[config.mk]
export PLATFORM = asap7
export DESIGN_NAME = spi_initiator
export DESIGN_NICKNAME = d
export VERILOG_FILES = /design/src/rtl/spi_initiator.sv
export SDC_FILE = /design/constraint.sdc
export NUM_CORES = 1
export LEC_CHECK = 0
export BUFFER_PORTS_ARGS = -buffer_cell BUFx4_ASAP7_75t_R
export CAP_MARGIN = 20
export CORE_ASPECT_RATIO = 1.1
export CORE_UTILIZATION = 40
export CORNER = BC
export DETAILED_ROUTE_END_ITERATION = 6
export GPL_TIMING_DRIVEN = 0
export PLACE_DENSITY_LB_ADDON = 0.05
export SYNTH_ARGS = -nofsm -noshare
export SYNTH_HDL_FRONTEND = slang
export SYNTH_SLANG_ARGS = --single-unit
[constraint.sdc]
# times in ps, capacitances in fF
create_clock -name clk -period 310 [get_ports clk]
set_clock_uncertainty 20 [all_clocks]
set_input_delay 31 -clock clk [delete_from_list [all_inputs] [get_ports clk]]
set_output_delay 31 -clock clk [all_outputs]
set_load 5 [all_outputs]
[src/rtl/spi_initiator.sv]
// spi_initiator: byte-stream SPI mode-0 initiator (CPOL=0, CPHA=0), MSB-first,
// with one rx_valid strobe per received byte and cs_n framing over tx_last.
module spi_initiator #(
  parameter int CLK_DIV = 4
) (
  input  logic       clk,
  input  logic       reset,
  input  logic [7:0] tx_data,
  input  logic       tx_valid,
  input  logic       tx_last,
  output logic       tx_ready,
  output logic [7:0] rx_data,
  output logic       rx_valid,
  output logic       busy,
  output logic       sck,
  output logic       mosi,
  input  logic       miso,
  output logic       cs_n
);
  typedef enum logic [2:0] {IDLE, SETUP, SHIFT, WAIT, HOLD, GAP} state_t;
  localparam logic [7:0] DIV_M1 = 8'(CLK_DIV - 1);
  state_t state_q, state_d;
  logic [7:0] cnt_q, cnt_d, tx_sr_q, tx_sr_d, rx_sr_q, rx_sr_d, rx_data_q, rx_data_d;
  logic [3:0] bit_q, bit_d;
  logic last_q, last_d, sck_q, sck_d, mosi_q, mosi_d, cs_n_q, cs_n_d;
  logic rx_valid_q, rx_valid_d, busy_q;
  logic hs, tick;
  assign tx_ready = !reset && (state_q == IDLE || state_q == WAIT);
  assign hs = tx_valid && tx_ready;
  assign tick = cnt_q == 8'd0;
  assign {rx_data, rx_valid, busy, sck, mosi, cs_n} = {rx_data_q, rx_valid_q, busy_q, sck_q, mosi_q, cs_n_q};
  // The divider free-runs and reloads on every tick, so each state that times
  // a phase sees its next tick exactly CLK_DIV cycles after entry.
  always_comb begin
    state_d = state_q;
    cnt_d = tick ? DIV_M1 : cnt_q - 8'd1;
    tx_sr_d = tx_sr_q;
    rx_sr_d = rx_sr_q;
    rx_data_d = rx_data_q;
    bit_d = bit_q;
    last_d = last_q;
    sck_d = sck_q;
    mosi_d = mosi_q;
    cs_n_d = cs_n_q;
    rx_valid_d = 1'b0;
    case (state_q)
      IDLE, WAIT: if (hs) begin
        state_d = SETUP;
        cnt_d = DIV_M1;
        bit_d = 4'd0;
        tx_sr_d = tx_data;
        last_d = tx_last;
        mosi_d = tx_data[7];
        cs_n_d = 1'b0;
      end
      SETUP, SHIFT: if (tick && !sck_q) begin
        state_d = SHIFT;
        sck_d = 1'b1;
        rx_sr_d = {rx_sr_q[6:0], miso};
        bit_d = bit_q + 4'd1;
      end else if (tick) begin
        sck_d = 1'b0;
        if (bit_q == 4'd8) begin
          rx_data_d = rx_sr_q;
          rx_valid_d = 1'b1;
          state_d = last_q ? HOLD : WAIT;
        end else begin
          tx_sr_d = {tx_sr_q[6:0], 1'b0};
          mosi_d = tx_sr_q[6];
        end
      end
      HOLD: if (tick) begin
        state_d = GAP;
        cs_n_d = 1'b1;
      end
      GAP: if (tick) state_d = IDLE;
      default: state_d = IDLE;
    endcase
  end
  always_ff @(posedge clk) begin
    if (reset) begin
      state_q <= IDLE;
      cnt_q <= 8'd0;
      tx_sr_q <= 8'd0;
      rx_sr_q <= 8'd0;
      rx_data_q <= 8'd0;
      bit_q <= 4'd0;
      last_q <= 1'b0;
      sck_q <= 1'b0;
      mosi_q <= 1'b0;
      cs_n_q <= 1'b1;
      rx_valid_q <= 1'b0;
      busy_q <= 1'b0;
    end else begin
      state_q <= state_d;
      cnt_q <= cnt_d;
      tx_sr_q <= tx_sr_d;
      rx_sr_q <= rx_sr_d;
      rx_data_q <= rx_data_d;
      bit_q <= bit_d;
      last_q <= last_d;
      sck_q <= sck_d;
      mosi_q <= mosi_d;
      cs_n_q <= cs_n_d;
      rx_valid_q <= rx_valid_d;
      busy_q <= state_d != IDLE;
    end
  end
endmodule

==> results of run 1 <==
-- cells in the final DEF, fill, tap and decap left out, drive strengths merged, types with 2 or more instances in the layout --
| cell type | n |
|---|---|
| AOI21 | 6 |
| AND2 | 8 |
| NAND2 | 28 |
| OR3 | 6 |
| OA211 | 24 |
| OR2 | 2 |
| AO21 | 8 |
| AND5 | 2 |
| NOR2 | 6 |
| OA21 | 12 |
| OR4 | 6 |
| OR5 | 2 |
| DFFHQN | 44 |
| AND4 | 4 |
| AOI211 | 8 |
| XNOR2 | 2 |
| INV | 34 |
| AND3 | 8 |
| BUF | 49 |
-- worst register-to-register path, delay by kind of cell, from the launching register on --
family	cells	stage delay (ps)
AO/OA/AOI/OAI	1	20
buffers and inverters	2	45
flip-flops	1	56
AND/OR/NAND/NOR	4	96
-- final timing paths --
kind	from	end	cells past startpoint
max	cnt_q[0]	rx_data[7]	7
min	tx_data[7]	mosi	4
max reg2reg	cnt_q[0]	rx_data[7]	7
min reg2reg	tx_sr_q[4]	tx_sr_q[4]	1
-- where the power goes --
| part | switching, uW | internal, uW | total [uW] |
|---|---|---|---|
| clock | 74.8 | 34.6 | 109 |
| combinational | 50.5 | 48.1 | 98.6 |
| sequential | 11.7 | 234 | 246 |
-- through the flow --
step           worst slack [ps]  hold WS (ps)  cells  total power, uW  area [sq um]
2_1_floorplan              79.6          16.6    223              334          29.6
3_3_place_gp               68.5          19.5    314              351          34.1
3_5_place_dp               69.3          19.4    314              351          34.1
4_1_cts                    68.2         0.421    328              458          35.2
5_1_grt                    59.1          1.59    329              470          35.3
6_report                   66.0          3.60    329              454          35.3
-- state kept, by name (all words and copies together) (netlist names) --
signal / cells
tx_sr_q: 7
rx_data: 8
sck: 1
rx_valid: 1
cnt_q: 8
busy: 1
state_q: 3
rx_sr_q: 8
cs_n: 1
bit_q: 4
last_q: 1
mosi: 1
-- routing by layer --
layer	up-vias	global-route usage [%]	routed length, um
M1	846	-	-
M2	1083	14.0	211
M3	90	11.2	240
M4	19	2.37	45
M5	0	1.37	11
M6	0	0	0
M7	-	0	0
-- layout make-up --
cell class	instances	area, sq um	area share (%)
buffer	11	0.933	2.64
clock buffer	6	0.481	1.36
clock inverter	2	0.175	0.496
inverter	32	1.40	3.97
multi-input combinational	136	14.5	41.0
sequential	44	12.8	36.4
tap	66	1.92	5.45
timing repair buffer	32	3.06	8.68
-- logic make-up after synthesis --
kind of cell	share of synthesized area, %
AO/OA/AOI/OAI	24.3
flip-flops	43.3
XOR/XNOR	1.62
buffers and inverters	7.87
AND/OR/NAND/NOR	22.9
==> flow_summary_export.csv, run 1 <==
group,metric,value,unit
clock_network,h-tree-depth,2,
clock_network,clkSlewWorstSetupHoldPaths,32,ps
flow_run,cap_violations,0,
final_layout,nets,275,
yosys,synthTopCellsByArea,"DFFHQNx1, OA211x2, NAND2x1",
clock_network,cts_num_sinks,44,
yosys,ys_types,27,
yosys,synth.most_common_cell,"DFFHQNx1",
yosys,ys_ff_latch,44,
clock_network,clockBufferDepth,2,
run_status,status,"completed",
floorplan,std_cell_rows,33,
timing,tns,0,ps
critical_path,cp_common_cell,"BUFx3",
placement,globalplace.congestion,0.498,
yosys,async_flop_share,0,%
worst_hold_path,hp-class,"in2reg",
floorplan,die_area,113,sq um
floorplan,core_area,72.7,sq um
yosys,yosysTopAreaCell,"DFFHQNx1",
timing,fmax,4100,MHz
timing,grt_setup_unrepaired,"false",
route,vias,2038,
yosys,syn_area,29.6,sq um
route,drtIter0Drc,81,
timing,period_needed,244,ps
critical_path,path_max_fanout,10,
critical_path,startpoint_type,"register",
clock_network,postCtsHoldBufs,6,
yosys,syn-instance-count,223,
final_layout,fill_cells,395,
critical_path,cp.arrival,258,ps
critical_path,cp_num_buf_inv,2,
final_layout,final_core_util,48.6,%
power_and_ir_drop,p_per_area,12900,nW/um^2
floorplan,die_y,11.0,um
power_and_ir_drop,leakage,0.0220,uW
final_layout,layout-drive-gt1-share,38.8,%
floorplan,start_util,40.8,%
grt,grt_pass1_wl,865,um
clock_network,clk_latency,41,ps
power_and_ir_drop,vdd_drop_max,2.15,mV
final_layout,areaGrowthSynthToFinish,19.0,%
clock_network,root_buffer,"BUFx2",
yosys,synth_fp_nets,236,
route,wl,507,um
critical_path,cp_cell_sequence,"AND5x2 -> NAND2x2 -> OR4x1 -> BUFx3 -> BUFx3 -> NAND2x1 -> OA211x2",
clock_network,cts_resized,0,
critical_path,crit_required,324,ps
clock_network,cts_tree,"built",
clock_network,cts_buffers,5,
critical_path,crit_path_end_kind,"register",
critical_path,cpMaxStageDelayCell,"DFFHQNx1",
floorplan,die_w,10.2,um
critical_path,crit_type,"reg2reg",
timing,setup_viol,0,
timing,max-slew-margin-rel,86.3,%
placement,portBuffers,25,
yosys,synth_ff_type,"DFFHQNx1",
grt,track_usage,5.91,%
critical_path,crit_family,"simple AND/OR/NAND/NOR gates",
yosys,synth_area_per_cell,0.133,sq um
timing,worst_slew_pin_slew,43.9,ps
route,viasPerCell,6.19,
yosys,ys_top_cells_by_count,"DFFHQNx1, INVx1, NAND2x1",
critical_path,cpPeakStageDelay,56,ps
yosys,yosys_warnings,1,
timing,finalHoldViolCount,0,
grt,grt_pass1_vias,1952,
grt,grt-ovfl-total,0,
clock_network,postCtsSetupBuffers,0,
route,routedWlPerCell,1.54,um
route,drtAntennaViolNets,0,
timing,slew_violations,0,
yosys,ys_seq_area_share,43.3,%
placement,hpwl,362,um
route,drc,0,
critical_path,r2r_slack,66,ps
grt,grt_max_degree,15,
final_layout,n_antenna_cell,0,
timing,fin_crit_sh,78.7,%
yosys,synth_top_area_share,43.3,%
route,firstDrtPassIters,3,
floorplan,ios,27,
Note: power is estimated with default switching activity, not from simulation.
==> run 2, diff against run 1 <==
==> constraint.sdc (replaced) <==
# times in ps, capacitances in fF
create_clock -name clk -period 255 [get_ports clk]
set_clock_uncertainty 20 [all_clocks]
set_input_delay 25.5 -clock clk [delete_from_list [all_inputs] [get_ports clk]]
set_output_delay 25.5 -clock clk [all_outputs]
set_load 5 [all_outputs]
==> run 2 against run 1 <==
Against the previous run:
- sequential cell count unchanged
- sequential power increased by 22%
- via count rose by 3.4%
- combinational power grew 24%
- wire length up 1.8%
- global-route usage grew 0.070 points
- maximum frequency grew 0.18%
- highest routed layer unchanged
==> flow_summary_export.csv, run 2 (synthesis gave the netlist of run 1 again) <==
group,metric,value,unit
power_and_ir_drop,vdd_drop_max,2.64,mV
route,wl,516,um
power_and_ir_drop,clkPwrFrac,24.1,%
placement,placed_cell_area,34.1,sq um
placement,globalplace.congestion,0.498,
final_layout,final_core_util,49.3,%
critical_path,crit_path_end_kind,"register",
route,drtIter0Drc,108,
timing,worst_slew_pin_slew,44.0,ps
floorplan,die_w,10.2,um
grt,grt-ovfl-total,0,
power_and_ir_drop,p_per_area,15500,nW/um^2
final_layout,n_antenna_cell,0,
timing,grt_setup_unrepaired,"false",
worst_hold_path,hp-class,"in2reg",
floorplan,std_cell_rows,33,
grt,grt_pass1_wl,878,um
placement,portBuffers,25,
final_layout,fill_cells,399,
route,firstDrtPassIters,3,
timing,finalHoldViolCount,0,
clock_network,root_buffer,"BUFx2",
grt,grt_pass1_vias,1977,
final_layout,layout-drive-gt1-share,40.4,%
power_and_ir_drop,p_switching,168,uW
clock_network,h-tree-depth,2,
critical_path,path_max_fanout,10,
final_layout,areaGrowthSynthToFinish,20.8,%
timing,period_needed,244,ps
power_and_ir_drop,p_sw_share,30.3,%
critical_path,cp.arrival,258,ps
route,drc,0,
final_layout,final_common_cell,"DFFHQNx1",
critical_path,startpoint_type,"register",
final_layout,nets,282,
clock_network,clk_latency,41,ps
floorplan,start_util,40.8,%
timing,fin_crit_sh,95.5,%
clock_network,clkSlewWorstSetupHoldPaths,32,ps
run_status,status,"completed",
floorplan,core_area,72.7,sq um
clock_network,cts_buffers,5,
power_and_ir_drop,p_int,387,uW
grt,grt_max_degree,15,
flow_run,cap_violations,0,
clock_network,cts_tree,"built",
final_layout,final_cell_mix,"DFFHQNx1, INVx1, NAND2x1",
power_and_ir_drop,p_comb_share,22.1,%
power_and_ir_drop,seqPwrFrac,53.8,%
critical_path,crit_type,"reg2reg",
floorplan,ios,27,
route,drtAntennaViolNets,0,
clock_network,cts_num_sinks,44,
floorplan,die_y,11.0,um
timing,tns,0,ps
route,routedWlPerCell,1.54,um
timing,setup_viol,0,
route,vias,2108,
route,viasPerCell,6.27,
timing,max-slew-margin-rel,86.2,%
timing,fmax,4110,MHz
grt,track_usage,5.98,%
clock_network,postCtsSetupBuffers,0,
timing,slew_violations,0,
placement,hpwl,362,um
power_and_ir_drop,leakage,0.0223,uW
final_layout,final_area,35.8,sq um
floorplan,die_area,113,sq um
clock_network,clockBufferDepth,2,
critical_path,crit_required,269,ps
## run 2: final cells by class
cell class,instances,area [sq um],share of cell area (%)
Buffer,11,0.933,2.61
Multi-Input combinational cell,136,14.5,40.4
Clock buffer,6,0.481,1.34
Timing Repair Buffer,39,3.57,9.98
Tap cell,66,1.92,5.38
Sequential cell,44,12.8,35.8
Inverter,32,1.40,3.91
Clock inverter,2,0.175,0.489
## run 2: through the flow
stage	total power, uW	cells	hold slack, ps	worst slack [ps]
floorplan	406	223	11.1	24.6
global placement	427	314	19.5	13.5
detailed placement	427	314	19.4	14.3
CTS	559	335	0.0946	13.2
global route	574	336	0.873	4.14
finish	555	336	3.28	11.4
## run 2: repair_timing
item,4_1_cts,5_1_grt
resized for setup,0,0
endpoints found under the hold margin,15,1
hold buffers,13,1
## run 2: worst max-delay path: stages, from the launching register on
cell and delay [ps]:
DFFHQNx1 56, AND5x2 38, NAND2x2 15, OR4x1 29
BUFx3 19, BUFx3 23, NAND2x1 9, OA211x2 20
## run 2: routing by layer
metal / share of wire (%) / track usage, % / routed length [um]
M2: 43 / 14.1 / 220
M3: 46 / 11.4 / 237
M4: 8.9 / 2.33 / 46
M5: 2.3 / 1.37 / 12
M6: 0 / 0 / 0
M7: 0 / 0 / 0
## run 2: worst paths after layout
path                endpoint  slack [ps]  startpoint  depth (start not counted)
setup / recovery  rx_data[7]          11    cnt_q[0]                          7
setup reg to reg  rx_data[7]          11    cnt_q[0]                          7
hold reg to reg   tx_sr_q[1]          21  tx_sr_q[1]                          1
hold / removal    tx_sr_q[0]           3  tx_data[0]                          4
## run 2: power by group through the flow
stage | logic, uW | clock network (uW) | registers [uW]
floorplan | 98.0 | 0 | 308
global placement | 118 | 0 | 309
detailed placement | 118 | 0 | 309
CTS | 123 | 137 | 299
global route | 129 | 145 | 300
finish | 122 | 134 | 299
==> run 3, diff against run 2 <==
--- a/config.mk
+++ b/config.mk
@@ -8,7 +8,7 @@
 export BUFFER_PORTS_ARGS = -buffer_cell BUFx4_ASAP7_75t_R
 export CAP_MARGIN = 20
 export CORE_ASPECT_RATIO = 1.1
-export CORE_UTILIZATION = 40
+export CORE_UTILIZATION = 58
 export CORNER = BC
 export DETAILED_ROUTE_END_ITERATION = 6
 export GPL_TIMING_DRIVEN = 0
==> run 3 against run 2 <==
Against the previous run:
- first-iteration DRC count fell by 54%
- total power rose by 1.7%
- via count fell by 1.6%
- die area fell by 26%
- sequential share of layout area rose by 0.26 points
- largest cell class unchanged
- largest power group unchanged
==> flow_summary_export.csv, run 3 (synthesis gave the netlist of run 1 again) <==
group,metric,value,unit
grt,grt_pass1_wl,828,um
critical_path,crit_required,267,ps
floorplan,die_y,9.50,um
route,drc,0,
grt,track_usage,7.61,%
timing,finalHoldViolCount,0,
placement,hpwl,340,um
final_layout,final_area,35.5,sq um
placement,portBuffers,25,
clock_network,h-tree-depth,2,
grt,grt-ovfl-total,0,
final_layout,fill_cells,280,
flow_run,cap_violations,0,
critical_path,crit_path_end_kind,"register",
critical_path,cp.arrival,255,ps
critical_path,worstReg2RegEnd,"bit_q[3]",
power_and_ir_drop,p_per_area,15900,nW/um^2
grt,gr-usage-m2,17.7,%
timing,slew_violations,0,
critical_path,startpoint_type,"register",
power_and_ir_drop,design_power_total,565,uW
timing,tns,0,ps
route,viasPerCell,6.40,
route,routedWlPerCell,1.47,um
worst_hold_path,holdPathStages,4,
timing,whs,2.51,ps
grt,grtUsagem3,14.6,%
clock_network,postCtsSetupBuffers,0,
critical_path,ff2ff_path_depth,7,
critical_path,crit_type,"reg2reg",
floorplan,std_cell_rows,27,
floorplan,core_area,49.2,sq um
clock_network,clkSlewWorstSetupHoldPaths,28,ps
worst_hold_path,hp-class,"in2reg",
timing,worst_slew_pin_slew,42.7,ps
critical_path,r2r-start,"cnt_q[0]",
final_layout,layout-drive-gt1-share,40.4,%
timing,layout_setup_ws,12.8,ps
placement,placed_cell_area,33.8,sq um
floorplan,die_area,83.7,sq um
placement,dp_slack,15.8,ps
timing,grt_setup_unrepaired,"false",
timing,fin_crit_sh,95.0,%
timing,max-slew-margin-rel,86.7,%
clock_network,cts_tree,"built",
route,drtIter0Drc,50,
power_and_ir_drop,leakage,0.0224,uW
clock_network,cts_num_sinks,44,
final_layout,areaGrowthSynthToFinish,19.9,%
route,wl,475,um
final_layout,final_common_cell,"DFFHQNx1",
worst_hold_path,holdCritStartpoint,"tx_data[1]",
grt,grt_pass1_vias,1953,
critical_path,r2r_slack,13,ps
route,firstDrtPassIters,2,
route,drtAntennaViolNets,0,
grt,top_usage_layer,"M2",
power_and_ir_drop,vdd_drop_max,3.67,mV
route,vias,2075,
final_layout,n_antenna_cell,0,
final_layout,seqCellArea,12.8,sq um
run_status,status,"completed",
floorplan,die_w,8.82,um
floorplan,start_util,60.2,%
clock_network,clockBufferDepth,2,
clock_network,clk_latency,40,ps
critical_path,path_max_fanout,10,
floorplan,ios,27,
final_layout,nets,282,
critical_path,crit_start,"cnt_q[0]",
grt,grt_util_m4,2.37,%
timing,setup_viol,0,
worst_hold_path,min_to,"tx_sr_q[1]",
clock_network,root_buffer,"BUFx2",
timing,fmax,4130,MHz
timing,period_needed,242,ps
clock_network,cts_buffers,5,
final_layout,multi_input_area,14.5,sq um
final_layout,final_cell_mix,"DFFHQNx1, INVx1, NAND2x1",
grt,grt_max_degree,14,
placement,globalplace.congestion,0.533,
-- run 3: changes by cell type in the layout (fill, tap and decap cells not counted) --
cell / before / now
BUFx12: 0 / 1
BUFx2: 25 / 26
BUFx4f: 1 / 0
INVx5: 1 / 0
-- run 3: power by group --
group | internal, uW | switching, uW | leakage, uW
Combinational | 60.3 | 61.9 | 0.0147
Clock | 60.4 | 83.1 | 0.000538
Sequential | 284 | 14.5 | 0.00717
Total | 405 | 159 | 0.0224
-- run 3: layout make-up --
cell class              instances  area share (%)
plain buffers                  11            2.63
clock buffers                   7            1.89
clock inverters                 1           0.205
inverters                      32            3.94
multi-input cells             136            40.7
flip-flops and latches         44            36.1
well taps                      54            4.43
repair buffers                 39            10.1
-- run 3: worst max-delay path, stage by stage (launching register included) --
cell	delay [ps]
DFFHQNx1	55
AND5x2	38
NAND2x2	15
OR3x1	29
BUFx6f	20
OR4x1	30
OAI21x1	7
OA21x2	17
-- run 3: how the worst max path moves through the flow --
stage / endpoint / slack (ps) / depth (start not counted)
2_1_floorplan: bit_q[3] / 25 / 7
3_3_place_gp: rx_data[6] / 15 / 7
3_5_place_dp: bit_q[3] / 16 / 7
4_1_cts: bit_q[3] / 15 / 7
5_1_grt: bit_q[3] / 7 / 7
6_report: bit_q[3] / 13 / 7
-- run 3: timing repair --
item / CTS / global route
hold buffers: 14 / 0
resized for setup: 0 / 0
hold endpoints to repair: 15 / 0
-- run 3: routing by layer --
| layer | wire length, um | vias up |
|---|---|---|
| M7 | 0 | - |
| M6 | 0 | 0 |
| M5 | 13 | 0 |
| M4 | 45 | 18 |
| M3 | 223 | 120 |
| M2 | 192 | 1077 |
| M1 | - | 860 |
-- run 3: metrics by stage --
step	utilization, %	cells
after floorplan	-	223
after CTS	72.2	324
after global routing	72.2	324
after detailed placement	68.6	302
final	72.2	324
after global placement	68.6	302
